===== config.mk =====
export PLATFORM = asap7
export DESIGN_NAME = cone_err_monitor
export DESIGN_NICKNAME = d
export VERILOG_FILES = /design/src/rtl/cone_err_monitor.sv
export SDC_FILE = /design/constraint.sdc
export NUM_CORES = 1
export LEC_CHECK = 0
export ABC_AREA = 1
export BUFFER_PORTS_ARGS = -buffer_cell BUFx2_ASAP7_75t_R
export CORE_MARGIN = 1
export CORE_UTILIZATION = 25
export CORNER = WC
export CTS_CLUSTER_DIAMETER = 20
export DETAILED_ROUTE_END_ITERATION = 10
export RECOVER_POWER = 25
export SLEW_MARGIN = 20
export SYNTH_ARGS = -nofsm -noshare
export SYNTH_HDL_FRONTEND = slang
export SYNTH_SLANG_ARGS = --single-unit

===== constraint.sdc =====
# times in ps, capacitances in fF
create_clock -name clk -period 701 [get_ports clk]
set_clock_uncertainty 15 [all_clocks]
set_input_delay 70.1 -clock clk [delete_from_list [all_inputs] [get_ports clk]]
set_output_delay 70.1 -clock clk [all_outputs]
set_load 0.5 [all_outputs]

===== src/rtl/cone_err_monitor.sv =====
// cone_err_monitor: compares a golden and a fault-injected cone output over an N-vector campaign; optional mismatch log FIFO when CONE_ERR_LOG_EN is defined
module cone_err_monitor #(
  parameter int VEC_W = 9,
  parameter int IDX_W = 16,
  parameter int CNT_W = 16
) (
  input  logic             clk,
  input  logic             rst,
  input  logic             start,
  input  logic [IDX_W-1:0] num_vec,
  input  logic             vec_valid,
  input  logic [VEC_W-1:0] vec_in,
  input  logic             gold_o,
  input  logic             fault_o,
  output logic             busy,
  output logic             res_valid,
  input  logic             res_ready,
  output logic [CNT_W-1:0] err_cnt,
  output logic             err_seen,
  output logic [IDX_W-1:0] first_err_idx,
`ifdef CONE_ERR_LOG_EN
  output logic                   log_valid,
  output logic [IDX_W+VEC_W-1:0] log_data,
  input  logic                   log_pop,
  output logic                   log_ovf,
`endif
  output logic [VEC_W-1:0] first_err_vec
);
  typedef enum logic [1:0] {IDLE, RUN, DRAIN, REPORT} state_t;
  state_t state_q;
  logic [IDX_W-1:0] num_q, idx_q, s1_idx_q;
  logic [VEC_W-1:0] s1_vec_q;
  logic s1_valid_q, s1_gold_q, s1_fault_q;
  logic launch, accept, mism;
  assign launch = (state_q == IDLE) && start;
  assign accept = (state_q == RUN) && vec_valid;
  assign mism = s1_valid_q && (s1_gold_q != s1_fault_q);
  // control FSM, stage-1 capture and stage-2 mismatch accounting
  always_ff @(posedge clk or posedge rst) begin
    if (rst) begin
      state_q <= IDLE;
      busy <= 1'b0;
      res_valid <= 1'b0;
      num_q <= '0;
      idx_q <= '0;
      s1_idx_q <= '0;
      s1_vec_q <= '0;
      s1_valid_q <= 1'b0;
      s1_gold_q <= 1'b0;
      s1_fault_q <= 1'b0;
      err_cnt <= '0;
      err_seen <= 1'b0;
      first_err_idx <= '0;
      first_err_vec <= '0;
    end else begin
      s1_valid_q <= accept;
      if (accept) begin
        s1_vec_q <= vec_in;
        s1_gold_q <= gold_o;
        s1_fault_q <= fault_o;
        s1_idx_q <= idx_q;
        idx_q <= idx_q + IDX_W'(1);
      end
      if (launch) begin
        num_q <= num_vec;
        idx_q <= '0;
        err_cnt <= '0;
        err_seen <= 1'b0;
        first_err_idx <= '0;
        first_err_vec <= '0;
      end else if (mism) begin
        err_cnt <= (&err_cnt) ? err_cnt : err_cnt + CNT_W'(1);
        err_seen <= 1'b1;
        if (!err_seen) begin
          first_err_idx <= s1_idx_q;
          first_err_vec <= s1_vec_q;
        end
      end
      case (state_q)
        IDLE: if (start) begin
          state_q <= (num_vec == '0) ? REPORT : RUN;
          busy <= (num_vec != '0);
          res_valid <= (num_vec == '0);
        end
        RUN: if (accept && idx_q == num_q - IDX_W'(1)) state_q <= DRAIN;
        DRAIN: begin
          state_q <= REPORT;
          busy <= 1'b0;
          res_valid <= 1'b1;
        end
        REPORT: if (res_ready) begin
          state_q <= IDLE;
          res_valid <= 1'b0;
        end
        default: state_q <= IDLE;
      endcase
    end
  end
`ifdef CONE_ERR_LOG_EN
  logic [IDX_W+VEC_W-1:0] log_mem_q [4];
  logic [1:0] wr_q, rd_q;
  logic [2:0] cnt_q;
  logic pop, push_ok;
  assign log_valid = (cnt_q != 3'd0);
  assign pop = log_pop && log_valid;
  assign push_ok = mism && ((cnt_q != 3'd4) || pop);
  assign log_data = log_mem_q[rd_q];
  // mismatch log: when full, a simultaneous pop frees the head slot that the push reuses
  always_ff @(posedge clk or posedge rst) begin
    if (rst) begin
      for (int i = 0; i < 4; i++) log_mem_q[i] <= '0;
      wr_q <= '0;
      rd_q <= '0;
      cnt_q <= '0;
      log_ovf <= 1'b0;
    end else if (launch) begin
      wr_q <= '0;
      rd_q <= '0;
      cnt_q <= '0;
      log_ovf <= 1'b0;
    end else begin
      if (push_ok) begin
        log_mem_q[wr_q] <= {s1_idx_q, s1_vec_q};
        wr_q <= wr_q + 2'd1;
      end
      if (pop) rd_q <= rd_q + 2'd1;
      cnt_q <= cnt_q + 3'(push_ok) - 3'(pop);
      if (mism && !push_ok) log_ovf <= 1'b1;
    end
  end
`endif
endmodule

==> results.ini, run 1 <==
[status]
status=complete, no violations

[power]
combinationalPowerShare_pct=47.7
seq_power_share_pct=38.9
p_leak_nw=947
p_sw_share_pct=40.1
power_frac_clock_pct=13.4
p_per_area_nw_per_um2=5620
intPower_w=0.000345
p_sw_w=0.000232
total_power_w=0.000578
peakVddDrop_uv=1200

[route]
drt_iter0_drc=111
drc=0
vias=5600
drtPass1Iterations=3
routed_wl_um=1600
wl_per_cell_um=1.66
via_per_inst=5.80
ant_nets=0

[logic_synthesis]
yosysUniqueCellTypes=34
synth-seq-cells=106
yosys_most_used_dff=DFFASRHQNx1
synthTopCellsByArea=DFFASRHQNx1 46%, NOR2x1 8.9%, AO21x1 6.0%
synth_top_area_cell=DFFASRHQNx1
synth_top_area_share_pct=46.3
yosysWarnings=1
ys_seq_area_share_pct=46.3
syn_area_per_cell_sq_um=0.138
syn_inst=630
synth-async-reset-ratio_pct=100
netlist_area_sq_um=86.8

[clock_tree]
cts_tree=built
cts_sinks=106
path_clk_slew_ps=48
clockBufferDepth=2
cts_buffers=9
htreeDepth=3
insertion_delay_ps=98
cts_setup_buffers=0
cts_resized=0
hold_buffers=28
cts_root_buf=BUFx4

[critical_path]
crit_required_ps=753
end_kind=flip-flop
crit_type=flip-flop to flip-flop
cpMaxStageDelayCell=DFFASRHQNx1
worstSetupPathDepth=11
worstPathCellList=NOR2x2, AND2x4, NAND2x2, NOR2x2, AND2x4, NAND3x2, NOR3x2, AOI21x1, BUFx2, NOR2x1, AOI21x1
path_buf_inv=1
worstPathArrival_ps=624
crit_family=simple AND/OR/NAND/NOR gates
slowest_delay_ps=128
cp_max_fo=12
reg2reg_depth=11
crit_path_start_kind=flip-flop

[floorplan]
num_rows=68
coreArea_sq_um=341
die_y_um=20.6
die_w_um=20.6
start_util_pct=25.4
io_pins=76
die-area_sq_um=426

[layout]
diodes=0
layout_common_cells=132 x BUFx2, 106 x DFFASRHQNx1, 106 x TIEHIx1
drive_gt1_share_pct=26.9
layout_commonest_cell=BUFx2
synthToLayoutAreaGrowth_pct=18.4
nets=857

[timing]
rsz0062_at_grt=false
fin_crit_sh_pct=81.7
hold_violations=0
fmax_ghz=1.75
drv_slew=0
slew_headroom_pct=4.42
worst_slew_pin_slew_ps=306
timing.final.ws_setup_ps=128
tns_ps=0
post-route-min-period_ps=573
setup_viol=0

[flow_run]
drv_cap=0

[global_routing]
overflow=0
gr-usage-all-layers_pct=4.72
grt_start_max_net_pins=64
grt_pass1_wl_um=2600
grt_pass1_vias=5094

[placed_design]
io_buffers=75
pre_cts_slack_ps=134
gp_congestion=0.527
dp_hpwl_um=1230

[hold_path]
hp-class=input port to flip-flop
holdPathStages=3

==> worst register-to-register path, stage by stage (launching register included) <==
cell and delay (ps):
DFFASRHQNx1 128, NOR2x2 41, AND2x4 40, NAND2x2 23, NOR2x2 23, AND2x4 42, NAND3x2 32, NOR3x2 42
AOI21x1 29, BUFx2 69, NOR2x1 37, AOI21x1 23
==> synthesized netlist by cell type, drive strengths merged (8+ instances only) <==
cell,instances
XOR2,10
XNOR2,8
AND2,29
BUF,55
NAND2,37
AO32,26
INV,102
NOR3,8
NAND3,11
NOR2,90
OAI21,11
DFFASRHQN,106
OA21,11
AOI21,24
AO21,65
AND3,20
==> cells by family (layout without fill, tap and decap cells) <==
group / Yosys count / in the layout / synth area share [%]
compound gates: 140 / 140 / 16.7
xor+xnor: 18 / 18 / 3.33
buf+inv: 157 / 252 / 10.2
flops: 106 / 106 / 46.3
other cells: 1 / 106 / 0.0504
simple gates: 208 / 208 / 23.5
==> stage by stage <==
step | hold slack (ps) | utilization (%) | area [sq um] | std cells
floorplan | 65.7 | - | 91.4 | 735
global placement | 70.2 | 28.5 | 97.2 | 900
detailed placement | 71.0 | 28.5 | 97.2 | 900
CTS | 0.954 | 29.6 | 101 | 944
global route | 0.280 | 30.1 | 103 | 966
finish | 6.41 | 30.1 | 103 | 966
==> routing by layer <==
layer / track usage, % / wire [um] / vias to the layer above / part of all wire (%)
M7: 0 / 0 / - / 0
M6: 0 / 0 / 0 / 0
M5: 1.55 / 55 / 0 / 3.4
M4: 1.15 / 87 / 58 / 5.4
M3: 9.16 / 770 / 198 / 48
M2: 11.2 / 686 / 3076 / 43
M1: - / - / 2268 / -
==> layout make-up <==
cell class              count  area [sq um]
repair buffers            134          9.93
inverters                 102          4.49
flip-flops and latches    106          40.2
well taps                 136          3.97
tie cells                 106          4.64
clock inverters             3         0.248
clock buffers              13          1.55
fillers                  1625           238
multi-input cells         366          37.7
==> power by group through the flow <==
stage	logic, W	clock network [W]	registers (W)
floorplan	0.000257	0	0.000217
global placement	0.000272	0	0.000229
detailed placement	0.000274	0	0.000229
CTS	0.000277	0.0000801	0.000225
global route	0.000295	0.0000846	0.000229
finish	0.000275	0.0000775	0.000225
==> registers in the layout, indices dropped and copies added (netlist names), 2 cells and up <==
register	flops
first_err_idx	16
num_q	16
s1_idx_q	16
state_q	2
s1_vec_q	9
first_err_vec	9
err_cnt	16
idx_q	16
==> worst paths after layout <==
kind | start | to | slack [ps]
setup / recovery | err_cnt[0]$_DFFE_PP0P_ | err_cnt[14]$_DFFE_PP0P_ | 128
hold / removal | num_vec[9] | num_q[9]$_DFFE_PP0P_ | 6
setup reg to reg | err_cnt[0]$_DFFE_PP0P_ | err_cnt[14]$_DFFE_PP0P_ | 128
hold reg to reg | res_valid$_DFFE_PP0P_ | res_valid$_DFFE_PP0P_ | 70
max in group asynchronous | rst | busy$_DFFE_PP0P_ | 306
min in group asynchronous | rst | s1_vec_q[3]$_DFFE_PP0P_ | 50
(Power assumes the default switching activity.)
==> run 2: changes to the inputs <==
clock period = 520 ps   (was 701 ps; I/O delays follow)
==> results.ini, run 2 (synthesis results as in run 1) <==
[placed_design]
dp_hpwl_um=1260  ; +2.2%
io_buffers=75  ; unchanged
gp_congestion=0.544  ; +3.2%
pre_cts_slack_ps=11.5  ; -122 ps
place_area_sq_um=99.3  ; +2.1%

[global_routing]
grt_start_max_net_pins=50  ; -22%
gr-usage-all-layers_pct=4.90  ; +0.18 points
grt_pass1_wl_um=2680  ; +3.1%
grt_pass1_vias=5385  ; +5.7%
overflow=0  ; unchanged

[timing]
worst_slew_pin_slew_ps=677  ; +371 ps
post-route-min-period_ps=503  ; -70.2 ps
fmax_ghz=1.99  ; +14%
hold_violations=0  ; unchanged
rsz0062_at_grt=true
drv_slew=50  ; +50
whs_ps=8.23  ; +1.82 ps
slew_headroom_pct=-111  ; -120 points
fin_crit_sh_pct=96.7  ; +15 points
timing.final.ws_setup_ps=17.3  ; -111 ps
setup_viol=0  ; unchanged
tns_ps=0  ; unchanged

[layout]
final_cell_area_sq_um=106  ; +3.5%
synthToLayoutAreaGrowth_pct=22.5
drive_gt1_share_pct=30.7  ; +3.8 points
nets=901  ; +5.1%
layout_commonest_cell=BUFx2
layout_common_cells=170 x BUFx2, 106 x DFFASRHQNx1, 106 x TIEHIx1
diodes=0  ; unchanged
fin_util_pct=31.2  ; +1.1 points

[clock_tree]
cts_tree=built
cts_buffers=9  ; unchanged
cts_sinks=106  ; unchanged
path_clk_slew_ps=51  ; +3 ps
clockBufferDepth=2  ; unchanged
cts_root_buf=BUFx4
insertion_delay_ps=102  ; +3 ps
htreeDepth=3  ; unchanged

[route]
ant_nets=0  ; unchanged
drc=0  ; unchanged
routed_wl_um=1680  ; +4.9%
wl_per_cell_um=1.66  ; +0.31%
via_per_inst=5.92  ; +2.1%
vias=5978  ; +6.8%
drt_iter0_drc=186  ; +68%
drtPass1Iterations=4  ; +1

[floorplan]
io_pins=76  ; unchanged
coreArea_sq_um=341  ; unchanged
start_util_pct=25.4  ; unchanged
die_y_um=20.6  ; unchanged
die-area_sq_um=426  ; unchanged
num_rows=68  ; unchanged
die_w_um=20.6  ; unchanged

[critical_path]
crit_required_ps=585  ; -167 ps
end_kind=flip-flop
r2r-start=err_cnt[1]$_DFFE_PP0P_
crit_type=flip-flop to flip-flop
r2r_end=err_cnt[13]$_DFFE_PP0P_
reg2reg_depth=11  ; unchanged
worstPathArrival_ps=568  ; -57 ps
cp_max_fo=19  ; +7
rrSetupSlack_ps=17  ; -111 ps
crit_path_start=err_cnt[1]$_DFFE_PP0P_
crit_path_start_kind=flip-flop

[hold_path]
holdPathStages=4  ; +1
holdPathEnd=s1_vec_q[2]$_DFFE_PP0P_
hp-class=input port to flip-flop
worstHoldStart=vec_in[2]

[power]
peakVddDrop_uv=1910  ; +59%
p_per_area_nw_per_um2=7570  ; +35%
p_leak_nw=1000  ; +5.6%

[flow_run]
drv_cap=0  ; unchanged

[status]
violations=slew limit
status=complete, but fails checks

[run 2: changes by cell type in the layout (fill, tap and decap cells not counted), sizes merged]
cell and change:
INV +2, BUF +41, CKINVDC +1
[run 2: how the worst max path moves through the flow]
stage	endpoint	cells past startpoint
6_report	err_cnt[13]$_DFFE_PP0P_	11
3_3_place_gp	err_cnt[10]$_DFFE_PP0P_	11
5_1_grt	err_cnt[13]$_DFFE_PP0P_	11
3_5_place_dp	err_cnt[12]$_DFFE_PP0P_	11
2_1_floorplan	err_cnt[8]$_DFFE_PP0P_	11
4_1_cts	err_cnt[12]$_DFFE_PP0P_	11
[run 2: repair_timing]
action,in CTS,in global routing
resized for setup,0,2
setup buffers,0,0
hold buffers,57,12
setup endpoints to repair,0,11
hold endpoints to repair,75,12
[run 2: per-layer routing]
metal | share of wire [%] | GRT usage (%) | routed length [um] | up-vias
M7 | 0 | 0 | 0 | -
M6 | 0 | 0 | 0 | 0
M2 | 44 | 12.3 | 737 | 3327
M3 | 47 | 9.00 | 784 | 244
M5 | 2.6 | 1.27 | 44 | 0
M1 | - | - | - | 2356
M4 | 6.6 | 1.50 | 111 | 51
[run 2: critical path, stage by stage (launching register included)]
cell and delay [ps]:
DFFASRHQNx1 107, NOR2x2 32, AND2x4 36, NAND2x2 23, NOR2x2 23, AND2x4 42
NAND3x2 31, NOR3x2 33, AOI21x1 26, BUFx5 57, NOR2x1 28, AOI21x1 22
[run 2: power breakdown]
part	total, W	internal (W)	switching (W)
combinational	0.000411	0.000192	0.000218
sequential	0.000285	0.000244	0.0000402
clock	0.000109	0.0000381	0.0000707
[run 2: area by class of cell]
class / count / area [sq um]
Clock buffer: 10 / 1.12
Tap cell: 136 / 3.97
Inverter: 102 / 4.49
Tie cell: 106 / 4.64
Clock inverter: 6 / 0.860
Sequential cell: 106 / 40.2
Multi-Input combinational cell: 366 / 37.7
Fill cell: 1598 / 235
Timing Repair Buffer: 178 / 13.3
[run 2: per-stage QoR]
step / cells / total power (W)
2_1_floorplan: 735 / 0.000639
3_3_place_gp: 925 / 0.000695
3_5_place_dp: 925 / 0.000698
4_1_cts: 998 / 0.000811
5_1_grt: 1010 / 0.000845
6_report: 1010 / 0.000805
==> run 3: changes to the inputs <==
ABC_AREA = 0   (was 1)
SLEW_MARGIN = 15   (was 20)
==> results.ini, run 3 <==
[timing]
tns_ps=-238  ; -238 ps
timing.final.ws_setup_ps=-22.9  ; -40.1 ps
fin_crit_sh_pct=104  ; +7.7 points
fmax_ghz=1.84  ; -7.4%
hold_violations=0  ; unchanged
post-route-min-period_ps=543  ; +40.1 ps
slew_headroom_pct=-132  ; -21 points
setup_viol=16  ; +16
worst_slew_pin_slew_ps=743  ; +66.2 ps
rsz0062_at_grt=true
drv_slew=56  ; +12%
whs_ps=9.81  ; +1.59 ps

[layout]
layout_common_cells=182 x BUFx2, 106 x DFFASRHQNx1, 106 x TIEHIx1
synthToLayoutAreaGrowth_pct=31.5
fin_util_pct=33.6  ; +2.4 points
nets=802  ; -11%
multi_input_area_sq_um=33.2  ; -12%
drive_gt1_share_pct=43.4  ; +13 points
diodes=0  ; unchanged
seqCellArea_sq_um=40.2  ; unchanged
layout_commonest_cell=BUFx2
instances_no_fill=903  ; -11%
final_cell_area_sq_um=102  ; -4.2%
nFillCells=1455  ; -8.9%

[critical_path]
worstPathArrival_ps=603  ; +35 ps
crit_family=simple AND/OR/NAND/NOR gates
crit_path_start_kind=flip-flop
path_buf_inv=1  ; unchanged
cpMaxStageDelayCell=DFFASRHQNx1
slowest_delay_ps=100  ; -7 ps
cp_max_fo=5  ; -14
crit_required_ps=580  ; -5 ps
end_kind=flip-flop
worstPathCellList=OR5x1, OR5x1, OR5x1, OAI21x1, BUFx6f, AO21x1, XNOR2x2, AND2x2
crit_type=flip-flop to flip-flop
cp_common_cell=OR5x1

[logic_synthesis]
synth_most_common_cell=DFFASRHQNx1
synth_top_area_cell=DFFASRHQNx1
synthTopCellsByCount=106 x DFFASRHQNx1, 51 x INVx1, 40 x NAND2x1, 36 x OA21x2, 32 x AND2x2
netlist_area_sq_um=77.4  ; -11%
yosys_most_used_dff=DFFASRHQNx1
synth-seq-cells=106  ; unchanged
yosysWarnings=1  ; unchanged
syn_area_per_cell_sq_um=0.160  ; +16%
syn_inst=484  ; -23%
yosysUniqueCellTypes=31  ; -8.8%
synth-async-reset-ratio_pct=100  ; unchanged
synth_top_area_share_pct=51.9  ; +5.6 points
synthTopCellsByArea=DFFASRHQNx1 52%, XNOR2x2 5.4%, OA21x2 4.7%
ys_seq_area_share_pct=51.9  ; +5.6 points

[global_routing]
grt_pass1_vias=5011  ; -6.9%
grt_start_max_net_pins=56  ; +12%
grt_pass1_wl_um=2530  ; -5.6%
overflow=0  ; unchanged
gr-usage-all-layers_pct=5.08  ; +0.18 points

[floorplan]
num_rows=64  ; -5.9%
coreArea_sq_um=303  ; -11%
start_util_pct=25.5  ; +0.083 points
die_w_um=19.6  ; -5.0%
die-area_sq_um=384  ; -9.8%
io_pins=76  ; unchanged
die_y_um=19.6  ; -5.0%

[placed_design]
gp_congestion=0.528  ; -2.9%
dp_hpwl_um=1150  ; -8.3%
place_area_sq_um=94.0  ; -5.3%
dp.cells=822  ; -11%
io_buffers=75  ; unchanged

[status]
status=complete, but fails checks
violations=capacitance limit, slew limit, setup timing

[route]
routed_wl_um=1550  ; -7.3%
drt_iter0_drc=78  ; -58%
wl_per_cell_um=1.72  ; +3.6%
drtPass1Iterations=3  ; -1
via_per_inst=5.95  ; +0.47%
vias=5370  ; -10%
drc=0  ; unchanged
ant_nets=0  ; unchanged

[power]
peakVddDrop_uv=1970  ; +3.3%
p_leak_nw=1050  ; +4.8%
p_per_area_nw_per_um2=7610  ; +0.59%

[clock_tree]
insertion_delay_ps=104  ; +2 ps
cts_root_buf=BUFx4
clockBufferDepth=2  ; unchanged
cts_sinks=106  ; unchanged
htreeDepth=3  ; unchanged
path_clk_slew_ps=55  ; +4 ps
cts_buffers=9  ; unchanged
cts_tree=built

[flow_run]
drv_cap=1  ; +1

[hold_path]
hp-class=input port to flip-flop

run 3: changes by cell type in the layout (fill, tap and decap cells not counted), sizes merged, moves of 11 or more:
cell and delta:
AO32 -25, NOR2 -85, OAI22 +25, BUF +17, OR3 +11, XNOR2 +19, OA21 +25, AO21 -54
INV -53
run 3: metrics by stage:
stage | setup WS [ps] | total power (W)
2_1_floorplan | -88.9 | 0.000581
3_3_place_gp | -15.6 | 0.000658
3_5_place_dp | -18.2 | 0.000661
4_1_cts | -24.5 | 0.000781
5_1_grt | -38.1 | 0.000811
6_report | -22.9 | 0.000775
run 3: layout make-up:
type | instances | share of cell area (%)
clock inverters | 7 | 1.89
multi-input cells | 299 | 32.6
tie cells | 106 | 4.55
well taps | 128 | 3.67
repair buffers | 196 | 14.7
inverters | 52 | 2.26
flip-flops and latches | 106 | 39.5
clock buffers | 9 | 0.902
run 3: layer usage:
| layer | routed length (um) | track usage [%] | vias to the layer above |
|---|---|---|---|
| M2 | 694 | 12.5 | 3031 |
| M1 | - | - | 2078 |
| M5 | 40 | 1.33 | 0 |
| M4 | 116 | 1.92 | 36 |
| M7 | 0 | 0 | - |
| M6 | 0 | 0 | 0 |
| M3 | 703 | 9.25 | 225 |
run 3: cells by family (layout without fill, tap and decap cells):
group                     Yosys count  count (layout)  share of synthesized area (%)
buffers and inverters              78             264                           5.50
DFF                               106             106                           51.9
xor gates and xnor gates           40              40                           8.31
other                               1             106                         0.0565
AOI/OAI and AO/OA                 110             110                           16.6
and+or+nand+nor                   149             149                           17.6
run 3: worst paths after layout:
check                                             start                            to  cells after the start  slack (ps)
worst max-delay path             err_cnt[4]$_DFFE_PP0P_       err_cnt[11]$_DFFE_PP0P_                      8         -23
worst min-delay path                             gold_o         s1_gold_q$_DFFE_PP0P_                      4          10
worst max register to register   err_cnt[4]$_DFFE_PP0P_       err_cnt[11]$_DFFE_PP0P_                      8         -23
worst min register to register  s1_vec_q[5]$_DFFE_PP0P_  first_err_vec[5]$_DFFE_PP0P_                      1          63
max in group asynchronous                           rst          num_q[1]$_DFFE_PP0P_                      5          30
min in group asynchronous                           rst        s1_fault_q$_DFFE_PP0P_                      4         190
run 3: report_power, final:
part           switching (W)  internal (W)
logic               0.000156      0.000184
clock network      0.0000782     0.0000364
registers          0.0000542      0.000265
run 3: worst min-delay path, stage by stage:
cell and delay, ps:
BUFx2 23, BUFx2 26, BUFx2 26, OA21x2 34
run 3: what timing repair did:
action	in CTS	in global routing
pin swaps	8	3
endpoints found under the hold margin	83	0
endpoints found under the setup margin	13	19
resized for setup	0	8
hold buffers	58	0
setup buffers	5	2
